$ cat src/rtl/vga_sync_decoder.sv
`default_nettype none
// ----------------------------------------------------------------------------
// vga_sync_decoder : monochrome VGA receiver - coordinate recovery, timing check, lock
// Rev 1.0
// ----------------------------------------------------------------------------
module vga_sync_decoder #(
  parameter int   H_ACTIVE    = 640,
  parameter int   H_FP        = 24,
  parameter int   H_SYNC      = 40,
  parameter int   H_BP        = 128,
  parameter int   V_ACTIVE    = 480,
  parameter int   V_FP        = 9,
  parameter int   V_SYNC      = 3,
  parameter int   V_BP        = 28,
  parameter logic SYNC_POL    = 1'b0,
  parameter int   LOCK_FRAMES = 2
) (
  input  logic       video_clk,
  input  logic       reset,
  input  logic       hsync_in,
  input  logic       vsync_in,
  input  logic       pixel_in,
  output logic [9:0] x_pos,
  output logic [9:0] y_pos,
  output logic       pixel_out,
  output logic       pixel_valid,
  output logic       frame_start,
  output logic       locked,
  output logic [7:0] err_count
);

  localparam int c_h_total = H_ACTIVE + H_FP + H_SYNC + H_BP;
  localparam int c_v_total = V_ACTIVE + V_FP + V_SYNC + V_BP;
  localparam logic [9:0] c_h_last   = 10'(c_h_total - 1);
  localparam logic [9:0] c_v_last   = 10'(c_v_total - 1);
  localparam logic [9:0] c_h_act_lo = 10'(H_SYNC + H_BP);
  localparam logic [9:0] c_h_act_hi = 10'(H_SYNC + H_BP + H_ACTIVE - 1);
  localparam logic [9:0] c_v_act_lo = 10'(V_SYNC + V_BP);
  localparam logic [9:0] c_v_act_hi = 10'(V_SYNC + V_BP + V_ACTIVE - 1);
  localparam int c_wd_w   = $clog2(2 * c_h_total + 1);
  localparam logic [c_wd_w-1:0] c_wd_one = c_wd_w'(1);
  localparam logic [c_wd_w-1:0] c_los_cnt = c_wd_w'(2 * c_h_total);
  localparam logic [c_wd_w-1:0] c_los_pre = c_wd_w'(2 * c_h_total - 1);
  localparam int c_good_w = $clog2(LOCK_FRAMES + 1);
  localparam logic [c_good_w-1:0] c_good_one   = c_good_w'(1);
  localparam logic [c_good_w-1:0] c_lock_frames = c_good_w'(LOCK_FRAMES);
  localparam logic c_sync_idle = ~SYNC_POL;

  typedef enum logic [1:0] {
    ST_UNLOCKED = 2'd0,
    ST_ACQUIRE  = 2'd1,
    ST_LOCKED   = 2'd2
  } state_t;

  logic [1:0]        r_hs_sync, r_vs_sync, r_px_sync;
  logic              r_hs_prev, r_vs_prev;
  logic              w_hs_act, w_vs_act, w_hs_edge, w_vs_edge;
  logic [9:0]        r_hcnt, r_vcnt, w_hcnt_nxt, w_vcnt_nxt;
  logic [c_wd_w-1:0] r_wd, w_wd_nxt;
  logic              r_vs_pending, r_first_done, r_err_seen;
  logic              w_boundary, w_h_err, w_v_err, w_los_err, w_any_err;
  logic              w_h_win, w_v_win, w_valid_nxt;
  state_t            r_state, w_state_nxt;
  logic [c_good_w-1:0] r_good, w_good_nxt;

  assign w_hs_act  = (r_hs_sync[1] == SYNC_POL);
  assign w_vs_act  = (r_vs_sync[1] == SYNC_POL);
  assign w_hs_edge = w_hs_act & ~r_hs_prev;
  assign w_vs_edge = w_vs_act & ~r_vs_prev;

  always_ff @(posedge video_clk) begin
    if (reset) begin
      r_hs_sync <= {2{c_sync_idle}};
      r_vs_sync <= {2{c_sync_idle}};
      r_px_sync <= 2'b00;
      r_hs_prev <= 1'b0;
      r_vs_prev <= 1'b0;
    end else begin
      r_hs_sync <= {r_hs_sync[0], hsync_in};
      r_vs_sync <= {r_vs_sync[0], vsync_in};
      r_px_sync <= {r_px_sync[0], pixel_in};
      r_hs_prev <= w_hs_act;
      r_vs_prev <= w_vs_act;
    end
  end

  assign w_boundary = w_hs_edge & (r_vs_pending | w_vs_edge);
  assign w_h_err    = w_hs_edge & (r_hcnt != c_h_last);
  assign w_v_err    = w_boundary & r_first_done & (r_vcnt != c_v_last);
  assign w_los_err  = ~w_hs_edge & (r_wd == c_los_pre);
  assign w_any_err  = w_h_err | w_v_err | w_los_err;

  assign w_hcnt_nxt = w_hs_edge ? 10'd0 : r_hcnt + 10'd1;
  assign w_vcnt_nxt = w_boundary ? 10'd0 : (w_hs_edge ? r_vcnt + 10'd1 : r_vcnt);
  // Watchdog parks at the loss threshold so a single outage reports once
  assign w_wd_nxt   = w_hs_edge ? '0 : ((r_wd == c_los_cnt) ? r_wd : r_wd + c_wd_one);

  always_comb begin
    w_state_nxt = r_state;
    w_good_nxt  = r_good;
    case (r_state)
      ST_UNLOCKED: begin
        if (w_boundary) begin
          w_state_nxt = ST_ACQUIRE;
          w_good_nxt  = '0;
        end
      end
      ST_ACQUIRE: begin
        if (w_los_err) begin
          w_state_nxt = ST_UNLOCKED;
          w_good_nxt  = '0;
        end else if (w_boundary) begin
          if (r_err_seen | w_any_err) begin
            w_good_nxt = '0;
          end else if (r_good + c_good_one == c_lock_frames) begin
            w_state_nxt = ST_LOCKED;
            w_good_nxt  = '0;
          end else begin
            w_good_nxt = r_good + c_good_one;
          end
        end
      end
      ST_LOCKED: begin
        if (w_any_err) w_state_nxt = ST_UNLOCKED;
      end
      default: w_state_nxt = ST_UNLOCKED;
    endcase
  end

  // Window decode uses next-state counters so the registered coordinates
  // line up with the pixel leaving the synchronizer in the same cycle.
  assign w_h_win     = (w_hcnt_nxt >= c_h_act_lo) && (w_hcnt_nxt <= c_h_act_hi);
  assign w_v_win     = (w_vcnt_nxt >= c_v_act_lo) && (w_vcnt_nxt <= c_v_act_hi);
  assign w_valid_nxt = (w_state_nxt == ST_LOCKED) && w_h_win && w_v_win;

  always_ff @(posedge video_clk) begin
    if (reset) begin
      r_hcnt       <= '0;
      r_vcnt       <= '0;
      r_wd         <= '0;
      r_vs_pending <= 1'b0;
      r_first_done <= 1'b0;
      r_err_seen   <= 1'b0;
      r_state      <= ST_UNLOCKED;
      r_good       <= '0;
      err_count    <= 8'd0;
      x_pos        <= 10'd0;
      y_pos        <= 10'd0;
      pixel_out    <= 1'b0;
      pixel_valid  <= 1'b0;
      frame_start  <= 1'b0;
    end else begin
      r_hcnt       <= w_hcnt_nxt;
      r_vcnt       <= w_vcnt_nxt;
      r_wd         <= w_wd_nxt;
      r_vs_pending <= w_boundary ? 1'b0 : (r_vs_pending | w_vs_edge);
      r_first_done <= r_first_done | w_boundary;
      r_err_seen   <= (w_boundary || r_state == ST_UNLOCKED) ? 1'b0 : (r_err_seen | w_any_err);
      r_state      <= w_state_nxt;
      r_good       <= w_good_nxt;
      if (w_any_err && r_state != ST_UNLOCKED && err_count != 8'hFF)
        err_count <= err_count + 8'd1;
      x_pos        <= w_valid_nxt ? w_hcnt_nxt - c_h_act_lo : 10'd0;
      y_pos        <= w_valid_nxt ? w_vcnt_nxt - c_v_act_lo : 10'd0;
      pixel_out    <= r_px_sync[1];
      pixel_valid  <= w_valid_nxt;
      frame_start  <= w_boundary && (w_state_nxt == ST_LOCKED);
    end
  end

  assign locked = (r_state == ST_LOCKED);

endmodule
`default_nettype wire

$ cat config.mk
export PLATFORM = ihp-sg13g2
export DESIGN_NAME = vga_sync_decoder
export DESIGN_NICKNAME = d
export VERILOG_FILES = /design/src/rtl/vga_sync_decoder.sv
export SDC_FILE = /design/constraint.sdc
export NUM_CORES = 1
export LEC_CHECK = 0
export CORE_MARGIN = 17
export CORE_UTILIZATION = 53
export DETAILED_ROUTE_END_ITERATION = 16
export DONT_BUFFER_PORTS = 1
export GPL_TIMING_DRIVEN = 0
export PLACE_DENSITY = 0.76
export SLEW_MARGIN = 20
export SYNTH_ARGS = -nofsm -noshare
export SYNTH_HDL_FRONTEND = slang
export SYNTH_SLANG_ARGS = --single-unit
$ cat constraint.sdc
create_clock -name video_clk -period 1.2 [get_ports video_clk]
set_input_delay 0.24 -clock video_clk [delete_from_list [all_inputs] [get_ports video_clk]]
set_output_delay 0.24 -clock video_clk [all_outputs]
set_load 0.01 [all_outputs]
==> metrics.md, run 1 <==
| Metric | Value |
|---|---|
| Status | finished, violations left |
| Failing checks | fanout limit, setup timing |
| Drt pass-1 iters | 4 |
| Reg clk slew, reported paths | 0.03 ns |
| Min-delay worst type | reg -> reg |
| Post-DR wirelength/cell | 20.6 µm |
| Largest net degree at the start of global routing | 17 |
| Max-fanout violation count | 1 |
| Worst setup EP type | flop |
| Yosys reg bits | 77 |
| # Taps | 0 |
| Worst-path fanout max | 8 |
| Yosys warns | 1 |
| Slew @ Worst Pin | 0.234 ns |
| Total wire length | 11,100 µm |
| Post-detail-place hpwl | 7270 µm |
| Port-buffer cells | 0 |
| CTS tree | built |
| Number of global-route vias before repair | 2,913 |
| Max Clk Rate | 671 MHz |
| Gr ovfl total | 0 |
| Iteration-0 DRC Markers | 244 |
| Placed Area | 7420 µm² |
| Skew-Pair Late Insertion Delay | 0.34 ns |
| Max-slew violation count | 0 |
| Die H | 147 µm |
| CTS sink cnt | 77 |
| Synthesized area per cell | 18.2 µm² |
| Setup WS post-layout | -0.289 ns |
| Routability cong. | 0.482 |
| Core ar. | 12,300 µm² |
| Final setup vio count | 34 |
| Setup TNS | -6.10 ns |
| Critical path class | reg -> reg |
| Clock root buffer | buf_4 |
| Cell Count, Final, Fillers Out | 540 |
| CP cell instances | nand4_1, nand3b_1, nand2_1, a21o_1, or4_1, buf_8, buf_16, buf_16, nor2_2 |
| FF-to-FF Start | r_hcnt[0] |
| Area of the die | 21,600 µm² |
| GRT Total Usage | 7.31% |
| Pleak | 0.284 µW |
| First-pass GRT wire length | 17,700 µm |
| Maximum VDD drop | 0.00677 V |
| Htree depth | 4 |
| Vias per cell | 5.26 |
| Netlist cell types | 34 |
| Design area | 8670 µm² |
| CP Launch Type | flop |
| Die width | 147 µm |
| Row cnt | 29 |
| Initial cell density of the core | 54.8% |
| DRT antenna net count | 0 |
| Post-synthesis sequential area ratio | 55.9% |
| Final hold violations | 0 |
| Drt drc | 0 |
| CP bufs+invs | 3 |
| Nets | 532 |
| Cell repeated most along the worst path | buf_16 |
| Max-slew headroom | 90.7% |
| Main flop type after synthesis | dfrbpq_1 |
| Antenna cell count | 0 |
| Post-Syn Area | 6750 µm² |
| WP data required | 1.42 ns |
| Clock buffer depth | 2 |
| Placed Instances | 456 |
| Critical path arrival | 1.71 ns |
| # IOs | 37 |
| Worst-case reg-to-reg path depth | 9 |
| Tmin final | 1.49 ns |
| Worst Hold Depth | 1 |
| CP top delay family | simple AND/OR/NAND/NOR gates |
| Reg2reg end | y_pos[6] |
| R2R setup slack | -0.29 ns |
| WHS Endpoint | r_vs_prev |
| Cells after Synth | 370 |
| RSZ-0062 raised after global routing | yes |
| Worst Hold Slack | 0.250 ns |
| Initial antenna violation count | 0 |
| Power Dens Cells | 634 nW/µm² |
| CP peak stage delay | 0.22 ns |
| Total power | 5490 µW |
| Critical path's slowest cell | dfrbpq_2 |
| Vias post-DR | 2,839 |
| Area delta synth->final | 28.5% |
| Min-Delay Startpoint | r_vs_sync[1] |
| Max Cap Viol | 0 |
| Share of cells above drive strength 1 | 17.6% |
| Skew final | 0.00854 ns |
| Final worst path period share | 124% |
| TritonCTS Buffers | 17 |
-- registers in the layout, summed over array words and instances, names as in the netlist, 2 cells and up --
register / flops
r_vs_sync: 2
err_count: 8
y_pos: 10
x_pos: 10
r_wd: 11
r_state: 2
r_good: 2
r_hs_sync: 2
r_hcnt: 10
r_vcnt: 10
r_px_sync: 2
-- cell usage after synthesis (all sizes together) (3+ instances only) --
cell | n | share of area, %
nand4 | 12 | 1.9
and2 | 8 | 1.1
nand2 | 29 | 3.2
nor3 | 4 | 0.54
nor2 | 60 | 6.9
inv | 10 | 0.81
and4 | 6 | 1.3
mux2 | 6 | 1.6
xor2 | 22 | 4.7
nor2b | 15 | 2.1
nand3 | 22 | 3.0
o21ai | 6 | 0.81
a21oi | 18 | 2.5
a21o | 4 | 0.75
xnor2 | 16 | 3.4
and3 | 3 | 0.56
nand3b | 7 | 1.3
dfrbpq | 77 | 56
nand2b | 8 | 1.1
nor4 | 8 | 1.6
or2 | 9 | 1.2
buf | 16 | 3.1
-- how the worst max path moves through the flow --
stage | start | to | slack (ns) | cells past startpoint
floorplan | r_hcnt[5] | y_pos[6] | -0.02 | 8
global placement | r_vcnt[5] | y_pos[0] | -0.33 | 6
detailed placement | r_vcnt[6] | y_pos[6] | -0.54 | 11
CTS | r_vcnt[6] | y_pos[6] | -0.28 | 10
global route | r_hcnt[3] | y_pos[6] | -0.38 | 9
finish | r_hcnt[0] | y_pos[6] | -0.29 | 9
-- power breakdown --
| group | switching, µW | internal, µW | total [µW] |
|---|---|---|---|
| clock | 702 | 1120 | 1830 |
| combinational | 93.5 | 55.7 | 149 |
| sequential | 15.5 | 3500 | 3520 |
-- stage by stage --
step / util (%) / worst slack [ns]
after detailed placement: 60.3 / -0.539
after floorplan: - / -0.0192
after CTS: 67.7 / -0.280
after global placement: 59.7 / -0.333
after global routing: 70.4 / -0.375
final: 70.4 / -0.289
-- metal layers --
metal	global-route usage (%)	vias to the layer above	wire length, µm
Metal1	-	1544	-
Metal2	18.8	1219	6240
Metal3	11.0	73	4420
Metal4	0.406	3	472
Metal5	0	-	7
-- worst reg2reg max path, delay by kind of cell, from the launching register on --
family	cells	stage delay [ns]
flops	1	0.22
buf+inv	3	0.26
simple gates	5	0.72
compound gates	1	0.19
-- cells in the final DEF, fill, tap and decap left out, types with 4 or more instances in the layout --
master	Yosys	routed
tiehi	1	77
dfrbpq_1	77	62
buf_1	9	61
nor2_1	51	45
buf_8	0	26
nand2_1	28	25
nand3_1	22	22
xor2_1	22	22
xnor2_1	16	16
nor2_2	9	15
dfrbpq_2	0	15
a21oi_1	17	14
nor2b_1	14	13
nand4_1	12	12
inv_1	10	11
nand2b_1	8	8
buf_2	4	8
or2_1	9	8
nand3b_1	7	7
and4_1	6	6
o21ai_1	6	6
and2_1	8	6
mux2_1	6	6
nor4_1	6	5
buf_4	1	5
nand2_2	1	4
a21oi_2	1	4
buf_16	2	4
-- logic make-up after synthesis --
logic type / after synthesis / share of synthesized area (%)
and+or+nand+nor: 192 / 26.0
muxes: 6 / 1.61
buffers and inverters: 26 / 3.87
other: 2 / 0.215
xor gates and xnor gates: 38 / 8.18
DFF: 77 / 55.9
AOI/OAI and AO/OA: 29 / 4.22
-- area by class of cell --
type	count	area (µm²)
sequential	77	3800
inverter	10	61.7
multi-input combinational	265	2790
fill	549	3650
clock inverter	3	16.3
tie	78	566
clock buffer	29	479
buffer	13	185
timing repair buffer	65	767
-- repair_timing --
item	CTS	global route
setup buffers	30	26
setup endpoints to repair	37	57
resized for setup	40	32
endpoints found under the hold margin	1	2
pin swaps	22	25
gates cloned	0	0
hold buffers	1	2
(Power assumes the default switching activity.)
==> run 2, diff against run 1 <==
--- a/config.mk
+++ b/config.mk
@@ -5,13 +5,14 @@
 export SDC_FILE = /design/constraint.sdc
 export NUM_CORES = 1
 export LEC_CHECK = 0
-export CORE_MARGIN = 17
+export CORE_MARGIN = 20
 export CORE_UTILIZATION = 53
+export CTS_CLUSTER_DIAMETER = 120
 export DETAILED_ROUTE_END_ITERATION = 16
 export DONT_BUFFER_PORTS = 1
 export GPL_TIMING_DRIVEN = 0
 export PLACE_DENSITY = 0.76
-export SLEW_MARGIN = 20
+export SLEW_MARGIN = 0
 export SYNTH_ARGS = -nofsm -noshare
 export SYNTH_HDL_FRONTEND = slang
 export SYNTH_SLANG_ARGS = --single-unit
==> run 2 against run 1 <==
Effect of this change:
- non-clock buffer count shrank 5
- sequential share of layout area grew 1.0 points
- register-to-register slack gained 0.07 ns
- largest power group unchanged
- the run still ends with fanout limit, setup timing unresolved
- combinational power is essentially flat
- clock-buffer cell count shrank 1
- die area grew 8.3%
- global-route usage shrank 1.0 points
- critical path type unchanged
- final area shrank 2.0%
- setup slack gained 0.074 ns
- first-iteration DRC count shrank 35%
- clock power is essentially flat
- utilization shrank 1.4 points
==> metrics.md, run 2 (synthesis gave the netlist of run 1 again) <==
| Metric | Value |
|---|---|
| Row cnt | 29 (unchanged) |
| Vias post-DR | 2,820 (-0.67%) |
| First-pass GRT wire length | 16,600 µm (-6.0%) |
| Antenna cell count | 0 (unchanged) |
| Clock root buffer | buf_4 |
| Routability cong. | 0.510 (+5.8%) |
| DRT antenna net count | 0 (unchanged) |
| Critical path class | reg -> reg |
| Reg clk slew, reported paths | 0.04 ns (about the same) |
| Post-detail-place hpwl | 7390 µm (+1.7%) |
| FF-to-FF Start | r_vcnt[5] |
| Max-slew violation count | 0 (unchanged) |
| Core ar. | 12,300 µm² (unchanged) |
| CP top delay family | simple AND/OR/NAND/NOR gates |
| Min-delay worst type | in -> reg |
| Critical path depth | 9 (unchanged) |
| Largest register FFs | 11 (unchanged) |
| WP data required | 1.42 ns (about the same) |
| CTS sink cnt | 77 (unchanged) |
| Drt drc | 0 (unchanged) |
| Largest net degree at the start of global routing | 17 (unchanged) |
| Most frequent cells in the layout | 77 x tiehi, 59 x buf_1, 57 x dfrbpq_1 |
| Area of the multi-input gates | 2770 µm² (-0.59%) |
| CP Launch Type | flop |
| Reg area | 3810 µm² (+0.24%) |
| Gr ovfl total | 0 (unchanged) |
| Setup TNS | -5.35 ns (+0.746 ns) |
| Layout fillers | 579 (+5.5%) |
| R2R setup slack | -0.22 ns (+0.07 ns) |
| Most common cell after layout, fill and taps aside | tiehi |
| Skew final | 0.00548 ns (-0.00306 ns) |
| CP bufs+invs | 3 (unchanged) |
| Clock buffer depth | 2 (unchanged) |
| Status | finished, violations left |
| Post-DR wirelength/cell | 20.4 µm (-0.97%) |
| Skew-Pair Late Insertion Delay | 0.34 ns (about the same) |
| Number of global-route vias before repair | 2,697 (-7.4%) |
| Total wire length | 10,900 µm (-2.1%) |
| Final setup vio count | 33 (-2.9%) |
| Nets | 527 (-0.94%) |
| Final hold violations | 0 (unchanged) |
| Worst Hold Slack | 0.255 ns (+0.00545 ns) |
| Final worst path period share | 118% (-6.1 points) |
| Die H | 153 µm (+4.1%) |
| Max Clk Rate | 706 MHz (+5.2%) |
| Max-fanout violation count | 1 (unchanged) |
| Share of cells above drive strength 1 | 17.4% (-0.18 points) |
| Min-Delay Startpoint | reset |
| GRT Total Usage | 6.27% (-1.0 points) |
| Critical path arrival | 1.63 ns (-0.08 ns) |
| Design area | 8490 µm² (-2.0%) |
| Worst Hold Depth | 3 (+2) |
| Total power | 5480 µW (-0.21%) |
| Area delta synth->final | 25.8% |
| Slew @ Worst Pin | 0.214 ns (-0.0196 ns) |
| Die width | 153 µm (+4.1%) |
| Worst-path fanout max | 5 (-3) |
| Max Cap Viol | 0 (unchanged) |
| # IOs | 37 (unchanged) |
| Placed Area | 7420 µm² (unchanged) |
| Tmin final | 1.42 ns (-0.0736 ns) |
| Pleak | 0.288 µW (+1.2%) |
| CP peak stage delay | 0.22 ns (about the same) |
| WHS Endpoint | err_count[4] |
| Area of the die | 23,400 µm² (+8.3%) |
| Failing checks | fanout limit, setup timing |
| Port-buffer cells | 0 (unchanged) |
| Dpl ws | -0.589 ns (-0.0506 ns) |
| Htree depth | 4 (unchanged) |
| Critical path's slowest cell | nand4_1 |
| Reg2reg end | r_state[0] |
| Worst setup EP type | flop |
| Maximum VDD drop | 0.0136 V (+100%) |
| Worst-case reg-to-reg path depth | 9 (unchanged) |
| CP cell instances | nor4_2, nand4_1, nand3_1, buf_2, nand3_1, buf_2, buf_1, nor3_2, o21ai_1 |
| Initial cell density of the core | 54.8% (unchanged) |
| Initial antenna violation count | 0 (unchanged) |
| Setup WS post-layout | -0.216 ns (+0.0736 ns) |
| Power Dens Cells | 646 nW/µm² (+1.9%) |
| CTS tree | built |
| Vias per cell | 5.28 (+0.45%) |
| RSZ-0062 raised after global routing | yes |
| Max-slew headroom | 91.4% (+0.78 points) |
| TritonCTS Buffers | 17 (unchanged) |
| # Taps | 0 (unchanged) |
| Reg with most FFs | r_wd |
| Iteration-0 DRC Markers | 159 (-35%) |
| Drt pass-1 iters | 4 (unchanged) |
## run 2: changes by cell type in the layout (fill, tap and decap cells not counted), sizes merged
cell,delta
buf,-6
## run 2: power breakdown
| part | switching [µW] | internal [µW] |
|---|---|---|
| Combinational | 92.3 | 57.7 |
| Clock | 697 | 1120 |
| Sequential | 16.5 | 3500 |
## run 2: repair_timing
item / in CTS / in global routing
hold endpoints to repair: 3 / 0
resized for setup: 25 / 34
setup buffers: 24 / 25
pin swaps: 17 / 20
endpoints found under the setup margin: 40 / 42
hold buffers: 3 / 0
## run 2: layout make-up
| type | instances | share of cell area [%] |
|---|---|---|
| inverter | 10 | 0.663 |
| tie | 78 | 6.67 |
| multi-input combinational | 265 | 32.7 |
| sequential | 77 | 44.9 |
| timing repair buffer | 61 | 7.12 |
| clock inverter | 3 | 0.192 |
| buffer | 12 | 2.27 |
| clock buffer | 28 | 5.56 |
## run 2: worst max path at each step
stage	startpoint	to	slack [ns]
finish	r_vcnt[5]	r_state[0]	-0.22
global route	r_vcnt[5]	x_pos[0]	-0.30
CTS	r_vcnt[6]	y_pos[6]	-0.24
detailed placement	r_vcnt[6]	y_pos[6]	-0.59
global placement	r_vcnt[5]	y_pos[0]	-0.33
floorplan	r_hcnt[5]	y_pos[6]	-0.02
## run 2: stage by stage
step	std cells	utilization, %
floorplan	446	-
global placement	446	59.7
detailed placement	456	60.3
CTS	511	66.9
global route	534	69.0
finish	534	69.0
## run 2: worst min-delay path: stages
cell,delay (ns)
buf_1,0.14
nor2_1,0.06
mux2_1,0.11
## run 2: layer usage
metal	global-route usage, %	up-vias	routed length (µm)
Metal4	0	0	293
Metal2	16.4	1246	6090
Metal3	9.54	41	4530
Metal1	-	1533	-
Metal5	0	-	0
==> run 3, diff against run 2 <==
--- a/config.mk
+++ b/config.mk
@@ -12,6 +12,7 @@
 export DONT_BUFFER_PORTS = 1
 export GPL_TIMING_DRIVEN = 0
 export PLACE_DENSITY = 0.76
+export SKIP_LAST_GASP = 1
 export SLEW_MARGIN = 0
 export SYNTH_ARGS = -nofsm -noshare
 export SYNTH_HDL_FRONTEND = slang
==> run 3 against run 2 <==
Effect of this change:
- the run still ends with fanout limit, setup timing unresolved
- critical path depth did not move
- total power barely moved
- wire length rose by 0.18%
- sequential power barely moved
- die area did not move
- largest cell class unchanged
- via count rose by 0.92%
- maximum frequency rose by 0.12%
- clock skew barely moved
- clock power barely moved
- final cell count did not move
==> metrics.md, run 3 (synthesis gave the netlist of run 1 again) <==
| Metric | Value |
|---|---|
| Status | finished, violations left |
| Failing checks | fanout limit, setup timing |
| CP bufs+invs | 3 (unchanged) |
| Drt drc | 0 (unchanged) |
| Iteration-0 DRC Markers | 161 (+1.3%) |
| Max-slew violation count | 0 (unchanged) |
| Worst-case reg-to-reg path depth | 9 (unchanged) |
| Final hold violations | 0 (unchanged) |
| Number of global-route vias before repair | 2,697 (unchanged) |
| # IOs | 37 (unchanged) |
| Power Dens Cells | 646 nW/µm² (about the same) |
| Final worst path period share | 118% (-0.14 points) |
| Slew @ Worst Pin | 0.214 ns (-0.000533 ns) |
| CP peak stage delay | 0.22 ns (about the same) |
| Layout fillers | 579 (unchanged) |
| Dpl ws | -0.589 ns (unchanged) |
| DRT antenna net count | 0 (unchanged) |
| CP cell instances | nor4_2, nand4_1, nand3_1, buf_2, nand3_1, buf_2, buf_1, nor3_2, o21ai_1 |
| Reg with most FFs | r_wd |
| Critical path's slowest cell | nand4_1 |
| Tmin final | 1.41 ns (-0.00172 ns) |
| Setup WS post-layout | -0.214 ns (+0.00172 ns) |
| TritonCTS Buffers | 17 (unchanged) |
| Reg clk slew, reported paths | 0.04 ns (about the same) |
| Maximum VDD drop | 0.0136 V (about the same) |
| Design area | 8490 µm² (about the same) |
| Drt pass-1 iters | 4 (unchanged) |
| Worst Hold Depth | 3 (unchanged) |
| Gr ovfl total | 0 (unchanged) |
| Critical path class | reg -> reg |
| WP data required | 1.42 ns (about the same) |
| Antenna cell count | 0 (unchanged) |
| CTS sink cnt | 77 (unchanged) |
| CTS tree | built |
| Placed Area | 7420 µm² (unchanged) |
| CP top delay family | simple AND/OR/NAND/NOR gates |
| Skew-Pair Late Insertion Delay | 0.34 ns (about the same) |
| Min-delay worst type | in -> reg |
| Area delta synth->final | 25.8% (about the same) |
| Skew final | 0.00539 ns (-0.0000841 ns) |
| First-pass GRT wire length | 16,600 µm (unchanged) |
| Final setup vio count | 33 (unchanged) |
| Clock root buffer | buf_4 |
| Total wire length | 10,900 µm (+0.18%) |
| Critical path depth | 9 (unchanged) |
| Worst-path fanout max | 5 (unchanged) |
| Die H | 153 µm (unchanged) |
| Max Clk Rate | 707 MHz (+0.12%) |
| Max Cap Viol | 0 (unchanged) |
| Vias per cell | 5.33 (+0.92%) |
| Routability cong. | 0.510 (unchanged) |
| Critical path arrival | 1.63 ns (about the same) |
| Htree depth | 4 (unchanged) |
| Initial cell density of the core | 54.8% (unchanged) |
| GRT Total Usage | 6.27% (unchanged) |
| Area of the die | 23,400 µm² (unchanged) |
| CP Launch Type | flop |
| Nets | 527 (unchanged) |
| Layout Utilization | 68.9% (about the same) |
| Core ar. | 12,300 µm² (unchanged) |
| Port-buffer cells | 0 (unchanged) |
| Initial antenna violation count | 0 (unchanged) |
| Post-detail-place hpwl | 7390 µm (unchanged) |
| Most frequent cells in the layout | 77 x tiehi, 60 x buf_1, 57 x dfrbpq_1 |
| Vias post-DR | 2,846 (+0.92%) |
| Most common cell after layout, fill and taps aside | tiehi |
| # Taps | 0 (unchanged) |
| Pleak | 0.288 µW (about the same) |
| Largest net degree at the start of global routing | 17 (unchanged) |
| Worst setup EP type | flop |
| Max-fanout violation count | 1 (unchanged) |
| RSZ-0062 raised after global routing | yes |
| Row cnt | 29 (unchanged) |
| Share of cells above drive strength 1 | 17.2% (-0.19 points) |
| Post-DR wirelength/cell | 20.5 µm (+0.18%) |
| Max-slew headroom | 91.5% (about the same) |
| Largest register FFs | 11 (unchanged) |
| Clock buffer depth | 2 (unchanged) |
| Die width | 153 µm (unchanged) |
## run 3: final timing paths
path                start           end  slack, ns
max             r_vcnt[5]    r_state[0]      -0.21
min                 reset  err_count[4]       0.25
max reg2reg     r_vcnt[5]    r_state[0]      -0.21
min reg2reg  r_px_sync[0]  r_px_sync[1]       0.25
## run 3: worst min-delay path, cell delays in order
cell    delay, ns
buf_1        0.14
nor2_1       0.06
mux2_1       0.11
## run 3: cell type report
class / count / area [µm²] / share of cell area, %
sequential: 77 / 3810 / 44.9
multi-input combinational: 265 / 2770 / 32.7
timing repair buffer: 61 / 602 / 7.10
tie: 78 / 566 / 6.67
clock buffer: 28 / 472 / 5.56
buffer: 12 / 192 / 2.27
inverter: 10 / 56.2 / 0.663
clock inverter: 3 / 16.3 / 0.192
## run 3: what timing repair did
item	CTS	global route
resized for setup	25	33
endpoints found under the setup margin	40	42
hold buffers	3	0
endpoints found under the hold margin	3	0
setup buffers	24	25
pin swaps	17	20
## run 3: power breakdown
| part | switching [µW] | total [µW] | internal (µW) |
|---|---|---|---|
| registers | 16.5 | 3520 | 3500 |
| clock network | 696 | 1810 | 1120 |
| logic | 92.2 | 150 | 57.2 |
| total | 804 | 5480 | 4680 |
## run 3: per-layer routing
layer	wire, µm	global-route usage (%)	up-vias
Metal5	0	0	-
Metal4	339	0	0
Metal3	4560	9.54	49
Metal2	6020	16.4	1264
Metal1	-	-	1533
## run 3: through the flow
stage	power [µW]	cells	setup TNS (ns)	hold slack (ns)
detailed placement	3670	456	-12.31	0.249
finish	5480	534	-5.30	0.255
global placement	3660	446	-5.43	0.241
global route	5640	534	-9.20	0.251
CTS	5500	511	-5.32	0.240
floorplan	3640	446	-0.0992	0.230
